File: config.mk
export PLATFORM = asap7
export DESIGN_NAME = alu_seq_ctrl
export DESIGN_NICKNAME = d
export VERILOG_FILES = /design/src/rtl/alu_pkg.sv /design/src/rtl/alu_mul_step.sv /design/src/rtl/alu_seq_ctrl.sv
export SDC_FILE = /design/constraint.sdc
export NUM_CORES = 1
export LEC_CHECK = 0
export BUFFER_PORTS_ARGS = -buffer_cell BUFx2_ASAP7_75t_R
export CAP_MARGIN = 20
export CORE_ASPECT_RATIO = 0.75
export CORE_MARGIN = 2
export CORE_UTILIZATION = 45
export CORNER = BC
export DETAILED_ROUTE_END_ITERATION = 10
export PLACE_DENSITY_LB_ADDON = 0.3
export SLEW_MARGIN = 10
export SYNTH_ARGS = -nofsm -noshare
export SYNTH_HDL_FRONTEND = slang
export SYNTH_HIERARCHICAL = 1
export SYNTH_MINIMUM_KEEP_SIZE = 0
export SYNTH_SLANG_ARGS = --single-unit
File: constraint.sdc
# times in ps, capacitances in fF
create_clock -name clk -period 190 [get_ports clk]
set_clock_uncertainty 5 [all_clocks]
set_input_delay 38 -clock clk [delete_from_list [all_inputs] [get_ports clk]]
set_output_delay 38 -clock clk [all_outputs]
set_load 1 [all_outputs]
File: src/rtl/alu_pkg.sv
// alu_pkg: opcodes, multiply iteration count and sequencer state encoding shared by the ALU front end.
package alu_pkg;
  localparam logic [3:0] OP_ADDC = 4'b0001;
  localparam logic [3:0] OP_ADD  = 4'b0010;
  localparam logic [3:0] OP_SUB  = 4'b0011;
  localparam logic [3:0] OP_AND  = 4'b0100;
  localparam logic [3:0] OP_NOR  = 4'b0101;
  localparam logic [3:0] OP_XNOR = 4'b0110;
  localparam logic [3:0] OP_NOT  = 4'b0111;
  localparam logic [3:0] OP_LSR  = 4'b1000;
  localparam logic [3:0] OP_MUL  = 4'b1001;
  localparam logic [3:0] OP_NONE = 4'b0000;
  localparam int         MUL_ITERS = 4;
  typedef enum logic [1:0] {IDLE, EXEC, MUL, RESP} state_e;
endpackage

File: src/rtl/alu_mul_step.sv
// alu_mul_step: one shift-and-add multiply iteration; the add result comes from the external ALU.
module alu_mul_step (
  input  logic [3:0] p_i,
  input  logic [3:0] q_i,
  input  logic [3:0] sum_i,
  input  logic       cout_i,
  output logic [3:0] p_o,
  output logic [3:0] q_o
);
  logic [4:0] s;
  assign s   = q_i[0] ? {cout_i, sum_i} : {1'b0, p_i};
  assign p_o = s[4:1];
  assign q_o = {s[0], q_i[3:1]};
endmodule

File: src/rtl/alu_seq_ctrl.sv
// alu_seq_ctrl: valid/ready sequencer for the 4-bit ALU; issues single ops once and runs
// MUL as shift-and-add iterations on the ALU add op.
module alu_seq_ctrl
  import alu_pkg::*;
#(
  parameter logic [3:0] MUL_OP  = OP_MUL,
  parameter int         MUL_ITR = MUL_ITERS
) (
  input  logic       clk,
  input  logic       rst_n,
  input  logic       req_valid_i,
  output logic       req_ready_o,
  input  logic [3:0] req_op_i,
  input  logic [3:0] req_a_i,
  input  logic [3:0] req_b_i,
  input  logic       req_cin_i,
  output logic       rsp_valid_o,
  input  logic       rsp_ready_i,
  output logic [7:0] rsp_data_o,
  output logic       rsp_cout_o,
  output logic       rsp_of_o,
  output logic       rsp_err_o,
  output logic [3:0] alu_a_o,
  output logic [3:0] alu_b_o,
  output logic [3:0] alu_op_o,
  output logic       alu_cin_o,
  input  logic [3:0] alu_out_i,
  input  logic       alu_cout_i,
  input  logic       alu_of_i
);
  state_e     state_q, state_d;
  logic [3:0] op_q, op_d, a_q, a_d, b_q, b_d, p_q, p_d, q_q, q_d, p_nxt, q_nxt;
  logic [2:0] cnt_q, cnt_d;
  logic [7:0] data_q, data_d;
  logic       cin_q, cin_d, cout_q, cout_d, of_q, of_d, err_q, err_d;
  logic       single, is_mul;

  alu_mul_step u_step (
    .p_i   (p_q),
    .q_i   (q_q),
    .sum_i (alu_out_i),
    .cout_i(alu_cout_i),
    .p_o   (p_nxt),
    .q_o   (q_nxt)
  );

  assign single      = (req_op_i >= OP_ADDC) && (req_op_i <= OP_LSR);
  assign is_mul      = req_op_i == MUL_OP;
  assign req_ready_o = state_q == IDLE;
  assign rsp_valid_o = state_q == RESP;
  assign rsp_data_o  = data_q;
  assign rsp_cout_o  = cout_q;
  assign rsp_of_o    = of_q;
  assign rsp_err_o   = err_q;

  always_comb begin
    state_d   = state_q;
    op_d      = op_q;
    a_d       = a_q;
    b_d       = b_q;
    cin_d     = cin_q;
    p_d       = p_q;
    q_d       = q_q;
    cnt_d     = cnt_q;
    data_d    = data_q;
    cout_d    = cout_q;
    of_d      = of_q;
    err_d     = err_q;
    alu_a_o   = 4'h0;
    alu_b_o   = 4'h0;
    alu_op_o  = OP_NONE;
    alu_cin_o = 1'b0;
    case (state_q)
      IDLE: if (req_valid_i) begin
        op_d    = req_op_i;
        a_d     = req_a_i;
        b_d     = req_b_i;
        cin_d   = req_cin_i;
        p_d     = 4'h0;
        q_d     = req_b_i;
        cnt_d   = 3'd0;
        data_d  = 8'h00;
        cout_d  = 1'b0;
        of_d    = 1'b0;
        err_d   = !single && !is_mul;
        state_d = single ? EXEC : is_mul ? MUL : RESP;
      end
      EXEC: begin
        alu_a_o   = a_q;
        alu_b_o   = b_q;
        alu_op_o  = op_q;
        alu_cin_o = cin_q;
        data_d    = {4'h0, alu_out_i};
        cout_d    = alu_cout_i;
        of_d      = alu_of_i;
        state_d   = RESP;
      end
      MUL: begin
        alu_a_o  = p_q;
        alu_b_o  = a_q;
        alu_op_o = OP_ADD;
        p_d      = p_nxt;
        q_d      = q_nxt;
        cnt_d    = cnt_q + 3'd1;
        if (cnt_q == 3'(MUL_ITR - 1)) begin
          data_d  = {p_nxt, q_nxt};
          of_d    = |p_nxt;
          cout_d  = 1'b0;
          state_d = RESP;
        end
      end
      RESP: state_d = rsp_ready_i ? IDLE : RESP;
      default: state_d = IDLE;
    endcase
  end

  always_ff @(posedge clk or negedge rst_n) begin
    if (!rst_n) begin
      state_q <= IDLE;
      op_q    <= 4'h0;
      a_q     <= 4'h0;
      b_q     <= 4'h0;
      cin_q   <= 1'b0;
      p_q     <= 4'h0;
      q_q     <= 4'h0;
      cnt_q   <= 3'd0;
      data_q  <= 8'h00;
      cout_q  <= 1'b0;
      of_q    <= 1'b0;
      err_q   <= 1'b0;
    end else begin
      state_q <= state_d;
      op_q    <= op_d;
      a_q     <= a_d;
      b_q     <= b_d;
      cin_q   <= cin_d;
      p_q     <= p_d;
      q_q     <= q_d;
      cnt_q   <= cnt_d;
      data_q  <= data_d;
      cout_q  <= cout_d;
      of_q    <= of_d;
      err_q   <= err_d;
    end
  end
endmodule
==> results of run 1 <==
[path summary, 6_finish.rpt]
kind / startpoint / end / slack [ps] / cells past startpoint
min: req_cin_i / cin_q / 3 / 2
min reg2reg: rsp_err_o / rsp_err_o / 34 / 1
max in group asynchronous: rst_n / cnt_q[0] / 141 / 1
max: state_q[1] / alu_b_o[2] / -18 / 5
min in group asynchronous: rst_n / op_q[2] / 9 / 1
max reg2reg: state_q[1] / op_q[1] / 6 / 7
[power by group through the flow]
stage / Sequential, W / Clock (W) / Combinational [W]
after floorplan: 0.000608 / 0 / 0.000776
after global placement: 0.000617 / 0 / 0.000963
after detailed placement: 0.000618 / 0 / 0.000967
after CTS: 0.000608 / 0.000214 / 0.00106
after global routing: 0.000620 / 0.000222 / 0.00113
final: 0.000610 / 0.000211 / 0.00108
[cells by family after synthesis]
logic type             synth area share
flip-flops                        0.478
AND/OR/NAND/NOR                   0.191
buffers and inverters            0.0781
XOR/XNOR                        0.00547
other                           0.00149
AO/OA/AOI/OAI                     0.246
[layout make-up]
cell class,instances,area share
sequential,37,0.367
multi-input combinational,126,0.350
timing repair buffer,65,0.151
tie,37,0.0423
tap,50,0.0381
inverter,24,0.0282
clock buffer,8,0.0236
[state kept, by name (all words and copies together), names as in the netlist]
register,count
rsp_data_o,8
rsp_of_o,1
rsp_err_o,1
cin_q,1
q_q,4
p_q,4
cnt_q,3
a_q,4
op_q,4
b_q,4
state_q,2
rsp_cout_o,1
[timing repair]
action | in CTS | in global routing
resized for setup | 28 | 7
setup endpoints to repair | 15 | 32
cloned | 1 | 2
setup buffers | 4 | 1
pin swaps | 4 | 2
hold buffers | 1 | 0
hold endpoints to repair | 1 | 0
[per-stage QoR]
step | TNS, ps | power (W) | util | hold WS (ps) | setup slack, ps
global route | -314 | 0.00197 | 0.613 | 1.89 | -23.6
global placement | 0 | 0.00158 | 0.570 | 33.3 | 18.7
finish | -228 | 0.00190 | 0.613 | 3.43 | -18.2
detailed placement | 0 | 0.00158 | 0.570 | 33.4 | 18.4
CTS | -223 | 0.00188 | 0.604 | 3.11 | -17.7
floorplan | 0 | 0.00138 | - | 16.1 | 17.3
[critical path: cells and delay by family (launching register included)]
family / cells / cell delay [ps]
buf+inv: 3 / 52
flops: 1 / 51
simple gates: 1 / 10
compound gates: 1 / 10
[synth_stat cells]
library cell	instances
AOI221x1	1
DFFASRHQNx1	37
AND4x1	4
AOI211x1	1
AND3x1	9
AND4x2	1
OAI21x1	3
INVx2	2
NOR2x1	21
INVx1	22
OA21x2	12
AO32x1	5
AND2x2	11
BUFx4f	1
AO211x2	3
BUFx2	5
AOI21x1	1
XOR2x2	1
BUFx6f	2
AO21x1	23
NAND2x1	6
AO21x2	4
OR5x1	1
OR3x1	8
TIEHIx1	1
BUFx3	5
NOR2x2	1
AO22x1	2
OAI22x1	8
[layer usage]
| layer | GRT usage | up-vias | wire [um] |
|---|---|---|---|
| M1 | - | 836 | - |
| M2 | 0.127 | 1234 | 258 |
| M3 | 0.102 | 154 | 299 |
| M4 | 0.0204 | 40 | 68 |
| M5 | 0.0199 | 0 | 35 |
| M6 | 0 | 0 | 0 |
| M7 | 0 | - | 0 |
==> results.py, run 1 <==
metrics = {
    "outcome": {
        "run_status": "finished with violations",
        "failed_checks": "negative setup slack",
    },
    "pwr": {
        "power.sequential.fraction": 0.321,
        "power_density_mw_per_mm2": 49700,
        "power.static_leakage_nw": 18.8,
        "clock_power_share": 0.111,
        "peakVddDrop_v": 0.0109,
        "comb_power_share": 0.567,
        "power.net_switching_w": 0.000727,
        "power.share.switching": 0.383,
        "internal_power_w": 0.00117,
    },
    "layout": {
        "antenna-diode-count": 0,
        "finish.instance_area_um2": 38.2,
        "mostFrequentLayoutCell": "BUFx2",
        "post_route_cells_drive_above_1_share": 0.387,
        "area_delta_synth_final_pct": 30.4,
        "post_layout_nonfiller_instances": 347,
        "area.sequential_um2": 14.0,
        "fin_nets": 319,
        "final_cell_mix": "41 x BUFx2, 37 x DFFASRHQNx1, 37 x TIEHIx1",
        "multi_input_comb_area_um2": 13.4,
        "fillers": 355,
    },
    "place": {
        "dp_hpwl_um": 499,
        "finalWeightedCongestion": 0.588,
        "port_buffers": 48,
        "cell_total_after_placement": 330,
        "placed_standard_cell_area_um2": 35.5,
    },
    "synthesis": {
        "syn_area_um2": 29.3,
        "yosys.cell_types.count": 29,
        "top_area_cell_type_share_of_the_netlist_area": 0.478,
        "synth_sequential_area_ratio": 0.478,
        "syn_area_per_cell_um2": 0.146,
        "yosys_warnings": 33,
        "synth_top_area_cell": "DFFASRHQNx1",
        "ys_ff_latch": 37,
        "ys_top_cells_by_area": "DFFASRHQNx1 48%, AO21x1 6.9%, NOR2x1 6.3%",
        "syn_inst": 201,
    },
    "routing": {
        "postRouteWirelength_um": 661,
        "first_iter_violations": 32,
        "avgRoutedWirePerCell_um": 1.90,
        "route.vias.total": 2264,
        "post_drt_via_cell_ratio": 6.52,
        "drt_first_pass_iters": 2,
        "detail-route-antenna-nets": 0,
        "detail_route.drc_violations": 0,
    },
    "critical_path": {
        "timing.critical_path.cells": "BUFx3 -> NAND2x2 -> BUFx6f -> OAI22x1 -> BUFx3",
        "timing.critical_path.mode_cell": "BUFx3",
        "critPathArrivalTime_ps": 165,
        "setup.worst_path.start_class": "register",
        "worst_ep_required_time_ps": 147,
        "critical_path.endpoint_type": "primary output",
        "biggest_cell_delay_along_the_critical_path_ps": 51,
        "criticalPathCategory": "register to primary output",
        "worstPathMaxFanout": 7,
        "worst_path_max_delay_cell": "DFFASRHQNx1",
    },
    "die": {
        "fp-row-count": 25,
        "ios": 49,
        "initial_core_util": 0.470,
        "chip_height_um": 11.0,
        "fp.dieArea_um2": 146,
        "core_region_area_um2": 62.3,
        "chipWidth_um": 13.3,
    },
    "timing": {
        "grt_setup_unrepaired": "yes",
        "worstMarginPinSlew_ps": 128,
        "max_freq_ghz": 4.80,
        "worst_slew_margin_rel": 0.599,
        "timing.final.hold_violations": 0,
        "timing.final.ws_setup_ps": -18.2,
        "fin_crit_ps": 208,
        "final.period_utilization": 1.10,
        "final-setup-viol-count": 15,
        "timing.final.max_slew_violations": 0,
    },
    "cts": {
        "clock_sink_count": 37,
        "worst_skew_pair.late_latency_ps": 39,
        "cts_buffer_depth": 2,
        "total_clock_buffers_created_by_cts": 5,
        "worst_setup_hold_path_clk_slew_ps": 26,
        "clock_tree_from_tritoncts": "built",
        "clock_tree.htree_level_count": 2,
        "clockRootBuffer": "BUFx2",
    },
    "global_route": {
        "via_count_of_the_first_global_routing_pass": 2046,
        "overflow": 0,
        "global_route_wire_length_before_repair_mm": 1.05,
        "maximum_number_of_pins_on_one_net_before_global_route_repair": 38,
        "global_route.usage.total": 0.0550,
    },
    "hold_path": {
        "hp-class": "input port to register",
    },
    "job": {
        "max_cap_viol_count": 0,
    },
}
Note: power is estimated with default switching activity, not from simulation.
==> run 2: changes to the inputs <==
PLACE_DENSITY_LB_ADDON = 0.2   (was 0.3)
==> run 2 against run 1 <==
Compared with the run above: count of clock-buffer cells in the layout decreased by 2; maximum frequency rose by 0.25%; global-route usage grew 0.15 points; sequential power hardly changed; setup slack better by 0.53 ps; flip-flop and latch count did not move; sequential share of layout area is 0.24 points higher; non-clock buffer count increased by 3; clock power decreased by 14%; final area down 0.65%; the run still ends with negative setup slack unresolved; via count is 1.2% lower; critical endpoint is now alu_a_o[3]; combinational power hardly changed; largest power group unchanged.
==> results.py, run 2 (synthesis results as in run 1) <==
metrics = {
    "place": {
        "dp_hpwl_um": 503,
        "port_buffers": 48,
        "placed_standard_cell_area_um2": 35.5,
        "finalWeightedCongestion": 0.592,
        "preCtsSetupSlack_ps": 14.0,
    },
    "routing": {
        "dr.max_layer_used": "M5",
        "avgRoutedWirePerCell_um": 1.87,
        "detail-route-antenna-nets": 0,
        "postRouteWirelength_um": 654,
        "post_drt_via_cell_ratio": 6.39,
        "length_of_routed_wiring_on_m2_um": 226,
        "first_iter_violations": 39,
        "m4WireLength_um": 65,
        "drt_first_pass_iters": 4,
        "route.vias.total": 2236,
        "detail_route.drc_violations": 0,
        "route.m3.wl_um": 314,
    },
    "die": {
        "chip_height_um": 11.0,
        "fp.dieArea_um2": 146,
        "fp-row-count": 25,
        "core_region_area_um2": 62.3,
        "chipWidth_um": 13.3,
        "initial_core_util": 0.470,
        "ios": 49,
    },
    "timing": {
        "worst_slew_margin_rel": 0.610,
        "grt_setup_unrepaired": "yes",
        "worst_hold_slack_ps": 3.51,
        "timing.final.hold_violations": 0,
        "final-setup-viol-count": 15,
        "timing.final.ws_setup_ps": -17.7,
        "fin_crit_ps": 208,
        "max_freq_ghz": 4.81,
        "timing.final.max_slew_violations": 0,
        "final.period_utilization": 1.09,
        "worstMarginPinSlew_ps": 125,
    },
    "layout": {
        "finish.instance_area_um2": 38.0,
        "antenna-diode-count": 0,
        "post_route_cells_drive_above_1_share": 0.390,
        "largest_register_ff_count": 8,
        "fillers": 354,
        "final_cell_mix": "41 x BUFx2, 37 x DFFASRHQNx1, 37 x TIEHIx1",
        "mostFrequentLayoutCell": "BUFx2",
        "area_delta_synth_final_pct": 29.5,
        "fin_nets": 322,
    },
    "critical_path": {
        "worst_ep_required_time_ps": 147,
        "r2r_end": "a_q[1]",
        "critPathArrivalTime_ps": 165,
        "critical_path.endpoint_type": "primary output",
        "worstReg2RegStart": "state_q[1]",
        "setup.worst_path.start_class": "register",
        "biggest_cell_delay_along_the_critical_path_ps": 47,
        "criticalPathCategory": "register to primary output",
        "timing.critical_path.mode_cell": "BUFx3",
        "rr_worst_depth": 5,
        "timing.critical_path.cells": "BUFx3 -> INVx3 -> NAND2x2 -> BUFx6f -> OAI22x1 -> BUFx3",
        "reg2reg_slack_ps": 5,
        "worstPathMaxFanout": 6,
        "worst_path_max_delay_cell": "DFFASRHQNx1",
    },
    "job": {
        "max_cap_viol_count": 0,
    },
    "hold_path": {
        "hp-class": "input port to register",
        "hold-path-endpoint": "a_q[2]",
        "holdPathStages": 2,
        "hold_path_startpoint": "req_a_i[2]",
    },
    "cts": {
        "clock_sink_count": 37,
        "worst_skew_pair.late_latency_ps": 40,
        "clock_tree.htree_level_count": 2,
        "cts_buffer_depth": 2,
        "worst_setup_hold_path_clk_slew_ps": 27,
        "total_clock_buffers_created_by_cts": 5,
        "clockRootBuffer": "BUFx2",
        "clock_tree_from_tritoncts": "built",
    },
    "global_route": {
        "via_count_of_the_first_global_routing_pass": 2172,
        "overflow": 0,
        "global_route_wire_length_before_repair_mm": 1.08,
        "maximum_number_of_pins_on_one_net_before_global_route_repair": 38,
        "global_route.usage.total": 0.0565,
    },
    "pwr": {
        "power_density_mw_per_mm2": 49800,
        "power.sequential.fraction": 0.321,
        "clock_power_share": 0.096,
        "comb_power_share": 0.583,
        "post-layout-total-power_w": 0.00189,
        "power.net_switching_w": 0.000744,
        "power.static_leakage_nw": 18.4,
        "internal_power_w": 0.00115,
        "power.share.switching": 0.393,
        "peakVddDrop_v": 0.0107,
    },
    "outcome": {
        "failed_checks": "negative setup slack",
        "run_status": "finished with violations",
    },
}
==> run 2: changes by cell type in the layout (fill, tap and decap cells not counted), sizes merged <==
cell | before | now
INV | 24 | 26
BUF | 73 | 74
==> run 2: metrics by stage <==
step / TNS, ps / util / instances
final: -214 / 0.609 / 350
after global placement: 0 / 0.570 / 330
after floorplan: 0 / - / 237
after global routing: -292 / 0.609 / 350
after CTS: -197 / 0.607 / 350
after detailed placement: 0 / 0.570 / 330
==> run 2: worst max path at each step <==
stage	from	endpoint	slack (ps)	cells after the start
floorplan	state_q[1]	alu_a_o[0]	17	4
global placement	state_q[1]	alu_b_o[2]	17	5
detailed placement	q_q[0]	rsp_of_o	14	6
CTS	state_q[0]	alu_a_o[0]	-16	6
global route	state_q[0]	alu_a_o[1]	-22	6
finish	state_q[0]	alu_a_o[3]	-18	6
==> run 2: area by class of cell <==
class / instances / area [um2] / area share
inverters: 24 / 1.11 / 0.0292
tie cells: 37 / 1.62 / 0.0426
clock buffers: 6 / 0.598 / 0.0157
clock inverters: 2 / 0.146 / 0.00384
well taps: 50 / 1.46 / 0.0384
flip-flops and latches: 37 / 14.0 / 0.369
repair buffers: 68 / 5.72 / 0.150
multi-input cells: 126 / 13.3 / 0.350
==> run 2: layer usage <==
| layer | GRT usage | vias to the layer above |
|---|---|---|
| M6 | 0 | 0 |
| M4 | 0.0214 | 48 |
| M1 | - | 842 |
| M2 | 0.121 | 1176 |
| M5 | 0.0271 | 0 |
| M3 | 0.107 | 170 |
| M7 | 0 | - |
==> run 2: power by group through the flow <==
stage / registers [W] / logic (W) / clock network, W
after floorplan: 0.000608 / 0.000776 / 0
after detailed placement: 0.000620 / 0.000966 / 0
after global placement: 0.000619 / 0.000960 / 0
after global routing: 0.000617 / 0.00116 / 0.000193
final: 0.000608 / 0.00110 / 0.000182
after CTS: 0.000605 / 0.00110 / 0.000184
==> run 2: critical path, delay by kind of cell (launching register included) <==
kind | cells | cell delay (ps)
AOI/OAI and AO/OA | 1 | 11
DFF | 1 | 47
buffers and inverters | 4 | 57
and+or+nand+nor | 1 | 8
==> run 2: timing repair <==
| item | in CTS | in global routing |
|---|---|---|
| hold endpoints to repair | 1 | 0 |
| gates resized for setup | 24 | 3 |
| gates cloned | 2 | 0 |
| pin swaps | 3 | 2 |
| endpoints found under the setup margin | 15 | 15 |
| setup buffers | 9 | 0 |
| hold buffers | 1 | 0 |
==> run 3: changes to the inputs <==
CELL_PAD_IN_SITES_DETAIL_PLACEMENT = 0   (was unset)
CELL_PAD_IN_SITES_GLOBAL_PLACEMENT = 1   (was unset)
CORE_UTILIZATION = 44   (was 45)
PLACE_DENSITY = 0.8   (was unset)
PLACE_DENSITY_LB_ADDON = unset   (was 0.2)
==> run 3 against run 2 <==
Compared with the run above: the flow still finishes with violations (negative setup slack); critical path depth fell by 1; final area rose by 2.8%; maximum frequency rose by 1.1%; non-clock buffer count rose by 2; via count rose by 0.22%; wire length rose by 1.1%; global-route usage fell by 0.26 points; flip-flop and latch count did not move.
==> results.py, run 3 (synthesis results as in run 1) <==
metrics = {
    "layout": {
        "finish.utilization": 0.619,
        "area_delta_synth_final_pct": 33.2,
        "post_route_cells_drive_above_1_share": 0.407,
        "largest_register_ff_count": 8,
        "final_cell_mix": "41 x BUFx2, 37 x DFFASRHQNx1, 37 x TIEHIx1",
        "area.sequential_um2": 14.0,
        "fin_nets": 324,
        "mostFrequentLayoutCell": "BUFx2",
        "antenna-diode-count": 0,
        "finish.instance_area_um2": 39.1,
        "post_layout_nonfiller_instances": 352,
        "multi_input_comb_area_um2": 13.6,
        "fillers": 369,
    },
    "timing": {
        "worst_slew_margin_rel": 0.614,
        "timing.final.ws_setup_ps": -15.4,
        "grt_setup_unrepaired": "yes",
        "fin_crit_ps": 205,
        "final-setup-viol-count": 15,
        "worstMarginPinSlew_ps": 124,
        "timing.final.hold_violations": 0,
        "timing.final.max_slew_violations": 0,
        "max_freq_ghz": 4.87,
        "final.period_utilization": 1.08,
    },
    "cts": {
        "worst_skew_pair.late_latency_ps": 38,
        "total_clock_buffers_created_by_cts": 5,
        "worst_setup_hold_path_clk_slew_ps": 26,
        "clock_tree.htree_level_count": 2,
        "cts_buffer_depth": 2,
        "clock_tree_from_tritoncts": "built",
        "clock_sink_count": 37,
        "clockRootBuffer": "BUFx2",
    },
    "critical_path": {
        "worstReg2RegStart": "state_q[0]",
        "critPathArrivalTime_ps": 162,
        "criticalPathCategory": "register to primary output",
        "reg2reg_slack_ps": 4,
        "critPathCapture": "alu_b_o[2]",
        "worst_path_max_delay_cell": "DFFASRHQNx1",
        "rr_worst_depth": 6,
        "worst_ep_required_time_ps": 147,
        "critical_path_startpoint": "state_q[1]",
        "setup.worst_path.start_class": "register",
        "timing.critical_path.cells": "BUFx6f -> NAND2x2 -> BUFx6f -> OAI22x1 -> BUFx3",
        "biggest_cell_delay_along_the_critical_path_ps": 52,
        "timing.critical_path.mode_cell": "BUFx6f",
        "worstPathMaxFanout": 7,
        "r2r_end": "rsp_cout_o",
        "critical_path.endpoint_type": "primary output",
    },
    "routing": {
        "postRouteWirelength_um": 661,
        "first_iter_violations": 111,
        "drt_first_pass_iters": 4,
        "route.vias.total": 2241,
        "avgRoutedWirePerCell_um": 1.88,
        "detail-route-antenna-nets": 0,
        "detail_route.drc_violations": 0,
        "post_drt_via_cell_ratio": 6.37,
    },
    "pwr": {
        "comb_power_share": 0.581,
        "internal_power_w": 0.00122,
        "peakVddDrop_v": 0.0122,
        "power_density_mw_per_mm2": 50500,
        "power.sequential.fraction": 0.310,
        "clock_power_share": 0.109,
        "power.static_leakage_nw": 19.6,
        "power.share.switching": 0.379,
        "power.net_switching_w": 0.000748,
    },
    "global_route": {
        "gr-usage-m3": 0.0970,
        "gr-usage-m4": 0.0208,
        "gr-max-usage-layer": "M2",
        "grt_util_m2": 0.123,
        "maximum_number_of_pins_on_one_net_before_global_route_repair": 38,
        "global_route_wire_length_before_repair_mm": 1.04,
        "global_route.usage.total": 0.0540,
        "overflow": 0,
        "via_count_of_the_first_global_routing_pass": 2080,
    },
    "hold_path": {
        "hp-class": "input port to register",
    },
    "outcome": {
        "failed_checks": "negative setup slack",
        "run_status": "finished with violations",
    },
    "job": {
        "max_cap_viol_count": 0,
    },
    "place": {
        "finalWeightedCongestion": 0.559,
        "placed_standard_cell_area_um2": 35.6,
        "port_buffers": 48,
        "dp_hpwl_um": 494,
        "cell_total_after_placement": 330,
    },
    "die": {
        "fp-row-count": 25,
        "core_region_area_um2": 63.1,
        "initial_core_util": 0.465,
        "fp.dieArea_um2": 149,
        "chipWidth_um": 13.4,
        "ios": 49,
        "chip_height_um": 11.1,
    },
}
run 3: changes by cell type in the layout (fill, tap and decap cells not counted), moves of 2 or more:
cell,delta
INVx3,-4
AND3x1,-2
BUFx6f,+4
BUFx3,-5
BUFx8,+2
BUFx4f,+2
INVx2,+2
run 3: timing repair:
| action | CTS | global route |
|---|---|---|
| endpoints found under the setup margin | 15 | 36 |
| hold buffers | 1 | 0 |
| gates resized for setup | 25 | 15 |
| hold endpoints to repair | 1 | 0 |
| pin swaps | 5 | 4 |
| gates cloned | 2 | 1 |
| setup buffers | 9 | 1 |
run 3: layout make-up:
class | count | share of cell area
flip-flops and latches | 37 | 0.359
multi-input cells | 126 | 0.348
repair buffers | 70 | 0.163
tie cells | 37 | 0.0414
well taps | 50 | 0.0373
inverters | 24 | 0.0276
clock buffers | 8 | 0.0243
run 3: stage by stage:
step / setup slack (ps) / TNS [ps] / power, W / hold WS, ps
finish: -15.4 / -198 / 0.00197 / 3.91
global route: -22.1 / -286 / 0.00204 / 3.06
CTS: -15.9 / -197 / 0.00194 / 3.42
detailed placement: 16.2 / 0 / 0.00160 / 33.3
global placement: 17.6 / 0 / 0.00159 / 33.0
floorplan: 17.3 / 0 / 0.00138 / 16.1
run 3: worst min path at each step:
stage / slack [ps] / startpoint / end / cells after the start
2_1_floorplan: 16 / rst_n / a_q[0] / 0
3_5_place_dp: 33 / rsp_err_o / rsp_err_o / 1
3_3_place_gp: 33 / rsp_err_o / rsp_err_o / 1
6_report: 4 / req_a_i[2] / a_q[2] / 2
5_1_grt: 3 / req_a_i[2] / a_q[2] / 2
4_1_cts: 3 / req_a_i[2] / a_q[2] / 2
run 3: critical path, delay by kind of cell (launching register included):
kind,cells,cell delay [ps]
simple gates,1,9
compound gates,1,9
flops,1,52
buf+inv,3,50
run 3: power by group through the flow:
stage	logic, W	registers, W	clock network, W
floorplan	0.000776	0.000608	0
global placement	0.000976	0.000616	0
detailed placement	0.000979	0.000617	0
CTS	0.00111	0.000607	0.000219
global route	0.00120	0.000620	0.000225
finish	0.00115	0.000613	0.000215
run 3: per-layer routing:
metal	wire length, um	vias up	part of all wire
M3	295	147	0.45
M1	-	846	-
M5	44	0	0.067
M6	0	0	0
M7	0	-	0
M4	62	40	0.094
M2	258	1208	0.39
